The PDK used here is IHP SG13G2 with a modified .lib file: the timing, capacitance and power values were changed, while the .lef, .gds and wire RC files are unchanged. All results below are for the modified .lib, and differ from what the original PDK gives.

==> src/rtl/fast_fourier_correlation_pkg.sv <==
// Shared types for the correlation receive path: complex sample layout,
// receiver FSM states and the frame-length width.
package fast_fourier_correlation_pkg;

  localparam int LEN_W = 14;

  typedef struct packed {
    logic signed [15:0] im;
    logic signed [15:0] re;
  } cplx16_t;

  typedef enum logic [1:0] {IDLE, RUN, FLUSH, DONE} rx_state_t;

  // Square of a signed 16-bit component; -32768^2 = 2^30 still fits.
  function automatic logic [31:0] sq16(input logic signed [15:0] v);
    logic signed [31:0] p;
    p = v * v;
    return p;
  endfunction

endpackage

==> src/rtl/corr_peak_receiver_mag.sv <==
// Two-stage |x|^2 pipeline: stage 1 squares re and im, stage 2 sums them.
// The sample index and valid flag travel alongside the data.
module corr_mag_sq
  import fast_fourier_correlation_pkg::*;
(
  input  logic             aclk,
  input  logic             areset,
  input  logic             in_valid,
  input  cplx16_t          in_data,
  input  logic [LEN_W-1:0] in_index,
  output logic             out_valid,
  output logic [31:0]      out_mag,
  output logic [LEN_W-1:0] out_index
);

  logic             s1_valid;
  logic [31:0]      re_sq;
  logic [31:0]      im_sq;
  logic [LEN_W-1:0] s1_index;

  // Stage 1: component squares
  always_ff @(posedge aclk or posedge areset) begin
    if (areset) begin
      s1_valid <= 1'b0;
      re_sq    <= 32'd0;
      im_sq    <= 32'd0;
      s1_index <= '0;
    end else begin
      s1_valid <= in_valid;
      if (in_valid) begin
        re_sq    <= sq16(in_data.re);
        im_sq    <= sq16(in_data.im);
        s1_index <= in_index;
      end
    end
  end

  // Stage 2: sum is at most 2^31, so 32 bits never wrap
  always_ff @(posedge aclk or posedge areset) begin
    if (areset) begin
      out_valid <= 1'b0;
      out_mag   <= 32'd0;
      out_index <= '0;
    end else begin
      out_valid <= s1_valid;
      if (s1_valid) begin
        out_mag   <= re_sq + im_sq;
        out_index <= s1_index;
      end
    end
  end

endmodule

==> src/rtl/corr_peak_receiver.sv <==
// AXI-Stream sink for correlator output: accepts N1+N2-1 samples per start,
// tracks the peak |x|^2 and its first index, then pulses done.
module corr_peak_receiver
  import fast_fourier_correlation_pkg::*;
#(
  parameter int TIMEOUT = 1024
)
(
  input  logic             aclk,
  input  logic             areset,
  input  logic [12:0]      N1,
  input  logic [12:0]      N2,
  input  logic             start,
  output logic             idle,
  output logic             done,
  output logic             len_error,
  output logic             timeout,
  output logic [31:0]      peak_value,
  output logic [LEN_W-1:0] peak_index,
  output logic [LEN_W-1:0] rx_count,
  input  logic [31:0]      corr_tdata,
  input  logic             corr_tvalid,
  output logic             corr_tready
);

  localparam int STALL_W = $clog2(TIMEOUT + 2);
  localparam bit TO_EN   = (TIMEOUT > 32'sd0);

  rx_state_t        state, state_d;
  logic [LEN_W-1:0] len, len_d, rx_count_d, peak_index_d;
  logic [31:0]      peak_value_d;
  logic [STALL_W-1:0] stall, stall_d;
  logic [1:0]       flush_cnt, flush_cnt_d;
  logic             len_error_d, timeout_d, tready_d;
  logic             beat;
  logic             mag_valid;
  logic [31:0]      mag;
  logic [LEN_W-1:0] mag_index;

  assign beat = corr_tvalid & corr_tready;

  corr_mag_sq u_mag (
    .aclk      (aclk),
    .areset    (areset),
    .in_valid  (beat),
    .in_data   (cplx16_t'(corr_tdata)),
    .in_index  (rx_count),
    .out_valid (mag_valid),
    .out_mag   (mag),
    .out_index (mag_index)
  );

  // FSM state register
  always_ff @(posedge aclk or posedge areset) begin
    if (areset) state <= IDLE;
    else        state <= state_d;
  end

  // Next state, counters, flags and peak tracking
  always_comb begin
    state_d      = state;
    len_d        = len;
    rx_count_d   = rx_count;
    stall_d      = stall;
    flush_cnt_d  = flush_cnt;
    len_error_d  = len_error;
    timeout_d    = timeout;
    peak_value_d = peak_value;
    peak_index_d = peak_index;

    // Strict compare keeps the earliest index on ties
    if (mag_valid && (mag > peak_value)) begin
      peak_value_d = mag;
      peak_index_d = mag_index;
    end else begin
      peak_value_d = peak_value;
    end

    case (state)
      IDLE: begin
        if (start) begin
          rx_count_d   = '0;
          stall_d      = '0;
          flush_cnt_d  = 2'd0;
          timeout_d    = 1'b0;
          peak_value_d = 32'd0;
          peak_index_d = '0;
          if ((N1 != 13'd0) && (N2 != 13'd0)) begin
            len_d       = {1'b0, N1} + {1'b0, N2} - 14'd1;
            len_error_d = 1'b0;
            state_d     = RUN;
          end else begin
            len_error_d = 1'b1;
            state_d     = DONE;
          end
        end else begin
          state_d = IDLE;
        end
      end
      RUN: begin
        if (beat) begin
          rx_count_d = rx_count + 14'd1;
          stall_d    = '0;
          if (rx_count_d == len) state_d = FLUSH;
          else                   state_d = RUN;
        end else if (TO_EN && (stall == STALL_W'(TIMEOUT))) begin
          timeout_d = 1'b1;
          state_d   = DONE;
        end else begin
          stall_d = stall + STALL_W'(1);
        end
      end
      FLUSH: begin
        if (flush_cnt == 2'd1) state_d = DONE;
        else                   flush_cnt_d = flush_cnt + 2'd1;
      end
      DONE:    state_d = IDLE;
      default: state_d = IDLE;
    endcase

    tready_d = (state_d == RUN) && (rx_count_d < len_d);
  end

  // Datapath and registered outputs
  always_ff @(posedge aclk or posedge areset) begin
    if (areset) begin
      len         <= '0;
      rx_count    <= '0;
      stall       <= '0;
      flush_cnt   <= 2'd0;
      len_error   <= 1'b0;
      timeout     <= 1'b0;
      peak_value  <= 32'd0;
      peak_index  <= '0;
      corr_tready <= 1'b0;
      idle        <= 1'b1;
      done        <= 1'b0;
    end else begin
      len         <= len_d;
      rx_count    <= rx_count_d;
      stall       <= stall_d;
      flush_cnt   <= flush_cnt_d;
      len_error   <= len_error_d;
      timeout     <= timeout_d;
      peak_value  <= peak_value_d;
      peak_index  <= peak_index_d;
      corr_tready <= tready_d;
      idle        <= (state_d == IDLE);
      done        <= (state_d == DONE);
    end
  end

endmodule

==> config.mk <==
export PLATFORM = ihp-sg13g2
export DESIGN_NAME = corr_peak_receiver
export DESIGN_NICKNAME = d
export VERILOG_FILES = /design/src/rtl/fast_fourier_correlation_pkg.sv /design/src/rtl/corr_peak_receiver_mag.sv /design/src/rtl/corr_peak_receiver.sv
export SDC_FILE = /design/constraint.sdc
export NUM_CORES = 2
export LEC_CHECK = 0
export ABC_AREA = 1
export BUFFER_PORTS_ARGS = -buffer_cell sg13g2_buf_1
export CAP_MARGIN = 20
export CORE_UTILIZATION = 44
export CTS_CLUSTER_SIZE = 7
export DETAILED_ROUTE_END_ITERATION = 12
export LIB_FILES = /design/modified/sg13g2_stdcell_typ_1p20V_25C.lib
export PLACE_DENSITY_LB_ADDON = 0.1
export SYNTH_ARGS = -nofsm -noshare
export SYNTH_HDL_FRONTEND = slang
export SYNTH_SLANG_ARGS = --single-unit
==> constraint.sdc <==
create_clock -name aclk -period 4.1 [get_ports aclk]
set_input_delay 1.025 -clock aclk [delete_from_list [all_inputs] [get_ports aclk]]
set_output_delay 1.025 -clock aclk [all_outputs]
set_load 0.005 [all_outputs]
==> ihp-sg13g2_excerpts/config.mk <==
# Excerpt of ihp-sg13g2/config.mk
# A value set with ?= is a default, which the design's own settings replace.
export DONT_USE_CELLS += \
sg13g2_lgcp_1 \
sg13g2_sighold \
sg13g2_slgcp_1 \
sg13g2_dfrbp_2
export CORE_MARGIN ?= 17.5
export PLACE_DENSITY ?= 0.65
export MIN_ROUTING_LAYER    ?= Metal2
export MAX_ROUTING_LAYER    ?= Metal5
==> ihp-sg13g2_excerpts/tech.lef <==
# Excerpt of ihp-sg13g2/lef/sg13g2_tech.lef
LAYER Metal2
  TYPE ROUTING ;
  DIRECTION VERTICAL ;
  PITCH 0.48 ;
  WIDTH 0.20 ;
END Metal2
LAYER Metal3
  TYPE ROUTING ;
  DIRECTION HORIZONTAL ;
  PITCH 0.42 ;
  WIDTH 0.20 ;
END Metal3
LAYER Metal4
  TYPE ROUTING ;
  DIRECTION VERTICAL ;
  PITCH 0.48 ;
  WIDTH 0.20 ;
END Metal4
LAYER Metal5
  TYPE ROUTING ;
  DIRECTION HORIZONTAL ;
  PITCH 0.42 ;
  WIDTH 0.20 ;
END Metal5
# Excerpt of ihp-sg13g2/lef/sg13g2_stdcell.lef
SITE CoreSite
  CLASS CORE ;
  SIZE 0.48 BY 3.78 ;
END CoreSite
==> ihp-sg13g2_excerpts/setRC.tcl <==
# Excerpt of ihp-sg13g2/setRC.tcl
# Resistance in kohm and capacitance in pF, per um of wire. Final timing uses extracted values instead.
set_layer_rc -layer Metal2 -resistance 2.53519E-03 -capacitance 1.69121E-04
set_layer_rc -layer Metal3 -resistance 1.54329E-03 -capacitance 1.82832E-04
set_layer_rc -layer Metal4 -resistance 6.31424E-04 -capacitance 1.66454E-04
set_layer_rc -layer Metal5 -resistance 6.84051E-04 -capacitance 8.57431E-05
set_wire_rc -signal -resistance 2.07259E-03 -capacitance 1.73072E-04
set_wire_rc -clock -resistance 2.48603E-03 -capacitance 1.44812E-04
==> ihp-sg13g2_excerpts/modified/cells.lib <==
/* modified .lib (not the original values) */
/* Excerpt of the modified library that the flow read. Cells: for some kinds of gate, the type with
   the most total area after synthesis. Some cells of the worst setup path after synthesis are
   included. Some of that path's arcs have their delay table, with only the index points near the
   path's slews and loads. Where several tables fit an arc's edges, the slowest sets its delay;
   tables that set no delay on this path are left out. Further tables are examples, with their first
   few index points only. Other cells, attributes and tables are omitted. */
/* /design/modified/sg13g2_stdcell_typ_1p20V_25C.lib (modified) */
library (sg13g2_stdcell_typ_1p20V_25C) {
  delay_model : table_lookup;
  capacitive_load_unit (1,pf);
  leakage_power_unit : "1pW";
  time_unit : "1ns";
  voltage_unit : "1V";
  input_threshold_pct_fall : 50;
  input_threshold_pct_rise : 50;
  nom_voltage : 1.2;
  output_threshold_pct_fall : 50;
  output_threshold_pct_rise : 50;
  slew_lower_threshold_pct_fall : 20;
  slew_lower_threshold_pct_rise : 20;
  slew_upper_threshold_pct_fall : 80;
  slew_upper_threshold_pct_rise : 80;
  power_lut_template (POWER_7x7ds1) {
    variable_1 : input_transition_time;
    variable_2 : total_output_net_capacitance;
  }
  lu_table_template (TIMING_DELAY_7x7ds1) {
    variable_1 : input_net_transition;
    variable_2 : total_output_net_capacitance;
  }
  power_lut_template (passive_POWER_7x1ds1) {
    variable_1 : input_transition_time;
  }
  cell (sg13g2_a21o_2) {
    area : 14.5152;
    pin (X) {
      direction : "output";
      function : "((A1*A2)+B1)";
      timing () {
        related_pin : "A1";
        timing_sense : positive_unate;
        timing_type : combinational;
        when : "!B1";
        cell_fall (TIMING_DELAY_7x7ds1) {
          index_1 ("0.0186, 0.0966");
          index_2 ("0.001, 0.0468");
          values ( \
            "0.0940961, 0.15585", \
            "0.11897, 0.181051" \
          );
        }
      }
    }
    pin (A1) {
      direction : "input";
      capacitance : 0.00298569;
    }
    pin (A2) {
      direction : "input";
      capacitance : 0.00297915;
    }
    pin (B1) {
      direction : "input";
      capacitance : 0.00283099;
    }
  }
  cell (sg13g2_a21oi_1) {
    area : 9.072;
    cell_leakage_power : 76.6996;
    pin (Y) {
      direction : "output";
      function : "!((A1*A2)+B1)";
    }
    pin (A1) {
      direction : "input";
      capacitance : 0.00310434;
    }
    pin (A2) {
      direction : "input";
      capacitance : 0.00314097;
    }
    pin (B1) {
      direction : "input";
      capacitance : 0.00296464;
    }
  }
  cell (sg13g2_and2_1) {
    area : 9.072;
    cell_leakage_power : 92.1987;
    pin (X) {
      direction : "output";
      function : "(A*B)";
      timing () {
        related_pin : "A";
        timing_sense : positive_unate;
        timing_type : combinational;
        cell_rise (TIMING_DELAY_7x7ds1) {
          index_1 ("0.0186, 0.0966");
          index_2 ("0.001, 0.0234, 0.039");
          values ( \
            "0.0411044, 0.0837508, 0.110847", \
            "0.0610621, 0.104312, 0.131361" \
          );
        }
      }
    }
    pin (A) {
      direction : "input";
      capacitance : 0.00249171;
    }
    pin (B) {
      direction : "input";
      capacitance : 0.0024854;
    }
  }
  cell (sg13g2_buf_16) {
    area : 45.36;
    cell_leakage_power : 1385.39;
    pin (X) {
      direction : "output";
      function : "A";
      timing () {
        related_pin : "A";
        timing_sense : positive_unate;
        timing_type : combinational;
        cell_fall (TIMING_DELAY_7x7ds1) {
          index_1 ("0.0186, 0.0966");
          index_2 ("0.001, 0.3744, 0.624");
          values ( \
            "0.0422923, 0.0868052, 0.110759", \
            "0.0671052, 0.112485, 0.13638" \
          );
        }
      }
    }
    pin (A) {
      direction : "input";
      capacitance : 0.0144924;
    }
  }
  cell (sg13g2_dfrbpq_1) {
    area : 48.9888;
    cell_leakage_power : 561.568;
    pin (Q) {
      direction : "output";
      function : "IQ";
      timing () {
        related_pin : "CLK";
        timing_sense : non_unate;
        timing_type : rising_edge;
        cell_rise (TIMING_DELAY_7x7ds1) {
          index_1 ("0.0186, 0.0966, 0.174");
          index_2 ("0.001, 0.0234, 0.039");
          values ( \
            "0.0969134, 0.137365, 0.164221", \
            "0.120207, 0.161015, 0.187943", \
            "0.136122, 0.176855, 0.203776" \
          );
        }
      }
    }
    pin (CLK) {
      direction : "input";
      capacitance : 0.00238192;
      internal_power () {
        rise_power (passive_POWER_7x1ds1) {
          index_1 ("0.0186, 0.0966, 0.174");
          values ( \
            "0.0159074, 0.0153511, 0.0153891" \
          );
        }
      }
    }
    pin (D) {
      direction : "input";
      capacitance : 0.00122087;
    }
    pin (RESET_B) {
      direction : "input";
      capacitance : 0.00437453;
    }
    ff (IQ,IQN) {
      clear : "RESET_B'";
      clocked_on : "CLK";
      next_state : "D";
    }
  }
  cell (sg13g2_inv_1) {
    area : 5.4432;
    cell_leakage_power : 88.8345;
    pin (Y) {
      direction : "output";
      function : "!(A)";
    }
    pin (A) {
      direction : "input";
      capacitance : 0.0031542;
    }
  }
  cell (sg13g2_inv_8) {
    area : 18.144;
    pin (Y) {
      direction : "output";
      function : "!(A)";
      timing () {
        related_pin : "A";
        timing_sense : negative_unate;
        timing_type : combinational;
        cell_fall (TIMING_DELAY_7x7ds1) {
          index_1 ("0.0186, 0.0966, 0.174");
          index_2 ("0.001, 0.1872");
          values ( \
            "0.00828729, 0.0376035", \
            "0.0161641, 0.0613007", \
            "0.0201342, 0.0789526" \
          );
        }
      }
    }
    pin (A) {
      direction : "input";
      capacitance : 0.0246958;
    }
  }
  cell (sg13g2_mux2_1) {
    area : 18.144;
    cell_leakage_power : 253.729;
    pin (X) {
      direction : "output";
      function : "(!S*A0)+(S*A1)";
      timing () {
        related_pin : "A0";
        timing_sense : positive_unate;
        timing_type : combinational;
        cell_rise (TIMING_DELAY_7x7ds1) {
          index_1 ("0.0186, 0.0966");
          index_2 ("0.001, 0.0234");
          values ( \
            "0.0412141, 0.0780547", \
            "0.0597405, 0.0967547" \
          );
        }
      }
    }
    pin (A0) {
      direction : "input";
      capacitance : 0.00328105;
    }
    pin (A1) {
      direction : "input";
      capacitance : 0.00340384;
    }
    pin (S) {
      direction : "input";
      capacitance : 0.00595937;
    }
  }
  cell (sg13g2_nand2_1) {
    area : 7.2576;
    cell_leakage_power : 61.7467;
    pin (Y) {
      direction : "output";
      function : "!(A*B)";
      timing () {
        related_pin : "A";
        timing_sense : negative_unate;
        timing_type : combinational;
        cell_rise (TIMING_DELAY_7x7ds1) {
          index_1 ("0.0186, 0.0966, 0.174");
          index_2 ("0.001, 0.0234");
          values ( \
            "0.0209006, 0.0799115", \
            "0.0402092, 0.119152", \
            "0.049845, 0.150243" \
          );
        }
      }
    }
    pin (A) {
      direction : "input";
      capacitance : 0.00357855;
    }
    pin (B) {
      direction : "input";
      capacitance : 0.00369287;
    }
  }
  cell (sg13g2_nor2_1) {
    area : 7.2576;
    cell_leakage_power : 56.388;
    pin (Y) {
      direction : "output";
      function : "!(A+B)";
      internal_power () {
        related_pin : "B";
        rise_power (POWER_7x7ds1) {
          index_1 ("0.0186, 0.0966, 0.174");
          index_2 ("0.001, 0.0234");
          values ( \
            "0.00339231, 0.0040268", \
            "0.00326562, 0.00364214", \
            "0.00349964, 0.00360855" \
          );
        }
      }
    }
    pin (A) {
      direction : "input";
      capacitance : 0.00334475;
    }
    pin (B) {
      direction : "input";
      capacitance : 0.00321097;
    }
  }
  cell (sg13g2_nor3_2) {
    area : 16.3296;
    pin (Y) {
      direction : "output";
      function : "!(A+B+C)";
      timing () {
        related_pin : "C";
        timing_sense : negative_unate;
        timing_type : combinational;
        cell_rise (TIMING_DELAY_7x7ds1) {
          index_1 ("0.0186, 0.0966");
          index_2 ("0.001, 0.0468, 0.078");
          values ( \
            "0.0245379, 0.134369, 0.207102", \
            "0.0368495, 0.149905, 0.223018" \
          );
        }
      }
    }
    pin (A) {
      direction : "input";
      capacitance : 0.00633566;
    }
    pin (B) {
      direction : "input";
      capacitance : 0.00632698;
    }
    pin (C) {
      direction : "input";
      capacitance : 0.00612904;
    }
  }
  cell (sg13g2_o21ai_1) {
    area : 9.072;
    cell_leakage_power : 111.443;
    pin (Y) {
      direction : "output";
      function : "!((A1+A2)*B1)";
      timing () {
        related_pin : "A1";
        timing_sense : negative_unate;
        timing_type : combinational;
        cell_rise (TIMING_DELAY_7x7ds1) {
          index_1 ("0.0186, 0.0966, 0.174");
          index_2 ("0.001, 0.0234, 0.039");
          values ( \
            "0.043447, 0.145358, 0.21514", \
            "0.0619764, 0.166421, 0.236387", \
            "0.0740246, 0.184447, 0.254669" \
          );
        }
      }
    }
    pin (A1) {
      direction : "input";
      capacitance : 0.00293325;
    }
    pin (A2) {
      direction : "input";
      capacitance : 0.00290632;
    }
    pin (B1) {
      direction : "input";
      capacitance : 0.00279238;
    }
  }
  cell (sg13g2_or2_1) {
    area : 9.072;
    cell_leakage_power : 81.5754;
    pin (X) {
      direction : "output";
      function : "(A+B)";
      timing () {
        related_pin : "A";
        timing_sense : positive_unate;
        timing_type : combinational;
        cell_rise (TIMING_DELAY_7x7ds1) {
          index_1 ("0.0186, 0.0966");
          index_2 ("0.001, 0.0234");
          values ( \
            "0.042275, 0.0917557", \
            "0.0701478, 0.120021" \
          );
        }
      }
    }
    pin (A) {
      direction : "input";
      capacitance : 0.00249344;
    }
    pin (B) {
      direction : "input";
      capacitance : 0.00232009;
    }
  }
  cell (sg13g2_xnor2_1) {
    area : 14.5152;
    cell_leakage_power : 130.494;
    pin (Y) {
      direction : "output";
      function : "!(A^B)";
      timing () {
        related_pin : "A";
        timing_sense : non_unate;
        timing_type : combinational;
        cell_rise (TIMING_DELAY_7x7ds1) {
          index_1 ("0.0186, 0.0966, 0.174");
          index_2 ("0.001, 0.0234, 0.039");
          values ( \
            "0.028286, 0.0969358, 0.1437", \
            "0.0426077, 0.113663, 0.160617", \
            "0.0515045, 0.128111, 0.17547" \
          );
        }
      }
      timing () {
        related_pin : "B";
        timing_sense : positive_unate;
        timing_type : combinational;
        when : "A";
        cell_fall (TIMING_DELAY_7x7ds1) {
          index_1 ("0.0186, 0.0966");
          index_2 ("0.001, 0.0234, 0.039");
          values ( \
            "0.0374087, 0.0848588, 0.117942", \
            "0.0540582, 0.102763, 0.135961" \
          );
        }
      }
      internal_power () {
        related_pin : "B";
        rise_power (POWER_7x7ds1) {
          index_1 ("0.0186, 0.0966, 0.174");
          index_2 ("0.001, 0.0234, 0.039");
          values ( \
            "0.0123297, 0.0122785, 0.0119988", \
            "0.0118071, 0.0120514, 0.0119921", \
            "0.0118157, 0.012073, 0.0119878" \
          );
        }
      }
    }
    pin (A) {
      direction : "input";
      capacitance : 0.00685858;
    }
    pin (B) {
      direction : "input";
      capacitance : 0.00620774;
    }
  }
}
The following results are with the modified .lib, not the original.
======== Word level (Yosys, flattened, before mapping) ========
Index checks and enable logic that the tools add are counted.
word-level totals
  bits in registers ....................... 220
  latch bits .............................. 0
  memory bits (writable) .................. 0
  bits in read-only memories .............. 0
  input bits .............................. 62
  memories ................................ 0
operators by class
  $add $sub $neg .......................... 6
  multipliers ............................. 2
  divide/modulo/power cells ............... 0
  $lt $le $gt $ge ......................... 2
  equal/unequal tests ..................... 13
  shift operators ......................... 0
  multiplexer cells ....................... 31
  bitwise gates (word level) .............. 1
  reductions and logical operators ........ 13
operator list
  operator               count
  $mux 14                8
  $mux 32                3
  $mul 16x16->32         2
  $mux 11                3
  $add 32x32->32         1
  $gt 32x32->1           1
  $pmux 14 s2            1
  $reduce_bool 13->1     2
  $pmux 11 s2            1
  $mux 2                 8
  $add 13x13->14         1
  $add 14x1->14 const B  1
  $eq 14x14->1           1
  $lt 14x14->1           1
  $sub 14x1->14 const B  1
  $add 11x1->11 const B  1
  $eq 11x11->1 const B   1
  $ne 2x2->1 const B     4
  $pmux 2 s4             1
  $eq 2x1->1 const B     3
  $eq 2x2->1 const B     3
  $reduce_and 3->1       2
  $logic_not 2->1        2
  $mux 1                 4
  other kinds (9)        12

======== Depth between registers and ports, before layout ========
  word-level depth ........................ 7
  depth in mapped cells ................... 47
  mapped depth without buffers ............ 46

======== Cells and area by module ========
From an unflattened synthesis, not the netlist that was laid out.
second synthesis, totals
  cell total of the unflattened synthesis .. 6,005
  area total of the unflattened synthesis .. 66,011.8 um^2
by module, submodules not included
  module              instances  cells each  area each (um^2)
  corr_mag_sq         1          5,131       54,952.3
  corr_peak_receiver  1          874         11,059.5

======== Worst setup path after synthesis ========
OpenSTA, ideal clock, no wires.
  path type ............................... input-to-reg
  start point ............................. in corr_tdata[15]
  end point ............................... reg u_mag.re_sq[29]
  arrival ................................. 2.457 ns
  setup slack ............................. 1.572 ns
  cell stages on the path ................. 35
  path buffers ............................ 5
  cell sequence ........................... buf_16 -> inv_8 -> buf_16 -> buf_16 -> nor2_2 -> xnor2_1 -> xnor2_1 -> xnor2_1 -> a21o_2 -> buf_8 -> xnor2_1 -> xnor2_1 -> xor2_1 -> xnor2_1 -> nor2_1 -> o21ai_1 -> xnor2_1 -> xnor2_1 -> and2_1 -> buf_2 -> nor2_2 -> inv_1 -> nor2_1 -> inv_2 -> nor2_1 -> nor2b_2 -> nor2b_2 -> nor2b_2 -> nor2b_2 -> nor2b_2 -> nor2b_2 -> nor2_1 -> nor2_2 -> nor3_2 -> nor2b_2
between the ends
  cells in the longest elaborated chain, start to end .. 1
ends and longest elaborated chain
  item                  line                                RTL
  from (decl)           corr_peak_receiver.sv:21            input logic [31:0] corr_tdata,
  $mul 16x16->32        fast_fourier_correlation_pkg.sv:17  p = v * v;
  to (signal assigned)  corr_peak_receiver_mag.sv:31        re_sq <= sq16(in_data.re);
  to (decl)             corr_peak_receiver_mag.sv:17        logic [31:0] re_sq;
No other way between the ends.
A chain may end at the register's enable or synchronous reset.

======== Final worst setup path ========
  start point ............................. in corr_tdata[15]
  end point ............................... reg u_mag.re_sq[30]
The elaborated chain is that of the path after synthesis.

======== Cells and area after synthesis, for the excerpt's cell types ========
instances and area
  cell              count  total area (um^2)
  xnor2_1           767    11,133.2
  dfrbpq_1          216    10,581.6
  nor2_1            1,360  9,870.3
  inv_1             1,141  6,210.7
  o21ai_1           322    2,921.2
  a21oi_1           206    1,868.8
  buf_16            36     1,633.0
  nand2_1           174    1,262.8
  inv_8             30     544.3
  nor3_2            33     538.9
  and2_1            55     499.0
  mux2_1            19     344.7
  or2_1             5      45.4
  a21o_2            3      43.5
  other types (25)  1,430  15,377.4
  all cells         5,797  62,874.7

======== Worst setup path after synthesis, arc by arc ========
OpenSTA, ideal clock, no wires.
launch
  path type ............................... input-to-reg
  input arrival ........................... 1.0250 ns
arc by arc
  cell            timing arc  transitions   input transition (ns)  fanout  load (pF)  arc delay (ns)  output arrival (ns)
  buf_16          A -> X      rise -> rise  0.0000                 5       0.0377     0.0363          1.0613
  inv_8           A -> Y      rise -> fall  0.0151                 4       0.0298     0.0124          1.0737
  buf_16          A -> X      fall -> fall  0.0089                 10      0.0580     0.0460          1.1197
  buf_16          A -> X      fall -> fall  0.0177                 10      0.0550     0.0484          1.1681
  nor2_2          B -> Y      fall -> rise  0.0175                 1       0.0069     0.0258          1.1940
  xnor2_1         A -> Y      rise -> rise  0.0244                 2       0.0095     0.0556          1.2495
  xnor2_1         B -> Y      rise -> rise  0.0580                 2       0.0102     0.0612          1.3107
  xnor2_1         A -> Y      rise -> fall  0.0611                 2       0.0092     0.0523          1.3630
  a21o_2          A1 -> X     fall -> fall  0.0395                 1       0.0072     0.1091          1.4721
  buf_8           A -> X      fall -> fall  0.0299                 3       0.0128     0.0486          1.5207
  xnor2_1         B -> Y      fall -> fall  0.0140                 1       0.0062     0.0474          1.5681
  xnor2_1         B -> Y      fall -> rise  0.0309                 3       0.0133     0.0651          1.6332
  (+11 left out)  --          --            --                     --      --         --              --
  inv_2           A -> Y      rise -> fall  0.0402                 2       0.0063     0.0152          2.1782
  nor2_1          B -> Y      fall -> rise  0.0102                 1       0.0030     0.0237          2.2019
  nor2b_2         B_N -> Y    rise -> rise  0.0227                 1       0.0064     0.0512          2.2531
  nor2b_2         A -> Y      rise -> fall  0.0241                 2       0.0122     0.0189          2.2720
  nor2b_2         A -> Y      fall -> rise  0.0193                 1       0.0064     0.0249          2.2969
  nor2b_2         A -> Y      rise -> fall  0.0241                 2       0.0122     0.0189          2.3158
  nor2b_2         A -> Y      fall -> rise  0.0196                 1       0.0064     0.0250          2.3408
  nor2b_2         A -> Y      rise -> fall  0.0241                 2       0.0062     0.0149          2.3556
  nor2_1          B -> Y      fall -> rise  0.0146                 1       0.0063     0.0348          2.3904
  nor2_2          B -> Y      rise -> fall  0.0372                 1       0.0059     0.0167          2.4071
  nor3_2          C -> Y      fall -> rise  0.0115                 1       0.0064     0.0364          2.4434
  nor2b_2         A -> Y      rise -> fall  0.0412                 1       0.0012     0.0138          2.4572
end of the path
  arrival ................................. 2.4572 ns
  required time ........................... 4.0291 ns
  setup slack ............................. 1.5719 ns

The following results are with the modified .lib, not the original.
==> reports/results.tsv <==
metric	value	unit
num_vias	30700	
clk_latency	160	ps
drt-pass1-iter-count	5	
crit_path_end_kind	flop	
numCtsBuffers	40	
htree_num_levels	3	
synth_cell_type_count	39	
crit_fanout	8	
ys_seq_area_frac	0.168	
post_route_cells_drive_above_1_share	0.0842	
place_hpwl	102000	um
cts.sinks	216	
num_rows	99	
port_buffers	126	
ant_nets	0	
ys.flop_type	dfrbpq_1	
nets	5930	
fin_skew	6.02	ps
drc_errors	0	
syn_nets	5859	
grt_first_pass_wirelength	188000	um
synth.most_common_cell	nor2_1	
gp_congestion	0.460	
whs_path_depth	1	
postCtsSetupBuffers	0	
slew_viol_final	0	
cp.arrival	3150	ps
relSlewSlack	0.861	
cpPeakStageDelay	270	ps
synth_top_area_share	0.177	
grt_pass1_vias	31400	
cts_resized	0	
clk_pin_slew	20	ps
die_width	413	um
core-area	141000	um2
grt_antenna_before_repair	0	
critPathMostFrequentCell	xnor2_1	
whs	160	ps
insertedDiodeCount	0	
hold_viol_final	0	
cap_violations	0	
nFillCells	9350	
cts_tree	done	
via_per_inst	5.22	
initial_core_util	0.445	
syn_area	62900	um2
hp-start	flush_cnt[1]	
grt_max_degree	9	
synth_common_cells	nor2_1, inv_1, xnor2_1, o21ai_1, nor2b_1	
worst_ep_required_time	4190	ps
grt-ovfl-total	0	
status	finished clean	
crit_type	primary input to flop	
drv_fanout	0	
ys_warn_count	1	
finalCritPeriodShare	0.748	
cts_hold_buf	0	
clock-root-buffer	buf_16	
period_needed	3070	ps
r2r_cells	35	
timing.fmax	0.326	GHz
die_h	413	um
syn_avg_cell_area	10.8	um2
grt_setup_unrepaired	false	
grt_util_all_layers	0.0885	
tap_cells	0	
r2r-start	u_mag.im_sq[2]	
fin_setup_tns	0	ps
crit_start	corr_tdata[15]	
fp.dieArea	171000	um2
synthCells	5797	
area_growth	-0.0953	%
worst_slew_pin_slew	349	ps
routedWlPerCell	20.0	um
cts_buffer_depth	3	
crit_slowest_cell	xnor2_1	
ioPinCount	127	
worstSetupStartpointType	primary input	
finalSetupViolCount	0	
synth-seq-cells	216	
wl	117000	um
yosys.area.top_type	xnor2_1	
drt_iter0_drc	1060	
yosys-top-cells-area	xnor2_1, dfrbpq_1, nor2_1	
hp-class	flop to flop	
[critical path, delay by kind of cell]
family / cells / cell delay (ps)
AO/OA/AOI/OAI: 1 / 80
AND/OR/NAND/NOR: 14 / 490
buffers and inverters: 10 / 700
XOR/XNOR: 8 / 850
[sequential cells by signal, summed over array words and instances, names as in the netlist, 2 cells and up]
name	cells
flush_cnt	2
len	14
peak_index	14
peak_value	32
rx_count	14
stall	11
state	2
u_mag.im_sq	30
u_mag.out_index	14
u_mag.out_mag	32
u_mag.re_sq	30
u_mag.s1_index	14
[layout by cell type, fill, tap and decap left out, types with 174 or more instances in the layout]
cell type and n:
inv_1 1141, xor2_1 179, o21ai_1 322, dfrbpq_1 216
a21oi_1 206, xnor2_1 767, nand2_1 174, nor2_1 1360
buf_1 297, nor3_1 187, nor2_2 250, nor2b_1 280
[path summary, 6_finish.rpt]
check | endpoint | slack (ps)
setup reg to reg | u_mag.out_mag[31] | 2450
min in group asynchronous | rx_count[11] | 1050
max in group asynchronous | u_mag.out_mag[9] | 2270
setup / recovery | u_mag.re_sq[30] | 1030
hold / removal | flush_cnt[1] | 160
hold reg to reg | flush_cnt[1] | 160
[per-stage QoR]
stage | std cells | util | setup WS [ps] | instance area, um2
after global routing | 5868 | 0.444 | 796 | 62800
after CTS | 5868 | 0.444 | 1010 | 62800
after floorplan | 5797 | - | 1400 | 62900
final | 5868 | 0.444 | 1030 | 62800
after global placement | 5826 | 0.431 | 832 | 60900
after detailed placement | 5826 | 0.431 | 833 | 60900
[per-layer routing]
layer / vias to the layer above / routed length, um / global-route usage / share of wire
Metal1: 17400 / - / - / -
Metal2: 13100 / 59200 / 0.197 / 0.51
Metal3: 182 / 56800 / 0.159 / 0.49
Metal4: 0 / 1140 / 0 / 0.0097
Metal5: - / 0 / 0 / 0
[cells by family (layout without fill, tap and decap cells)]
kind of cell    count (synthesis)  count (layout)  share of synthesized area
buf+inv                      1502            1573                      0.181
compound gates                648             648                      0.100
mux                            19              19                    0.00548
flops                         216             216                      0.168
xor+xnor                      946             946                      0.218
simple gates                 2466            2466                      0.327
[cell type report]
class / instances / area, um2 / share of cell area
timing repair buffer: 298 / 2160 / 0.0345
multi-input combinational: 4079 / 40900 / 0.652
sequential: 216 / 10600 / 0.168
inverter: 1233 / 7260 / 0.116
clock buffer: 42 / 1870 / 0.0298
Power is left out: the tool's default activity adds up to more than one toggle a clock period on the data nets, which glitch-free logic cannot reach.
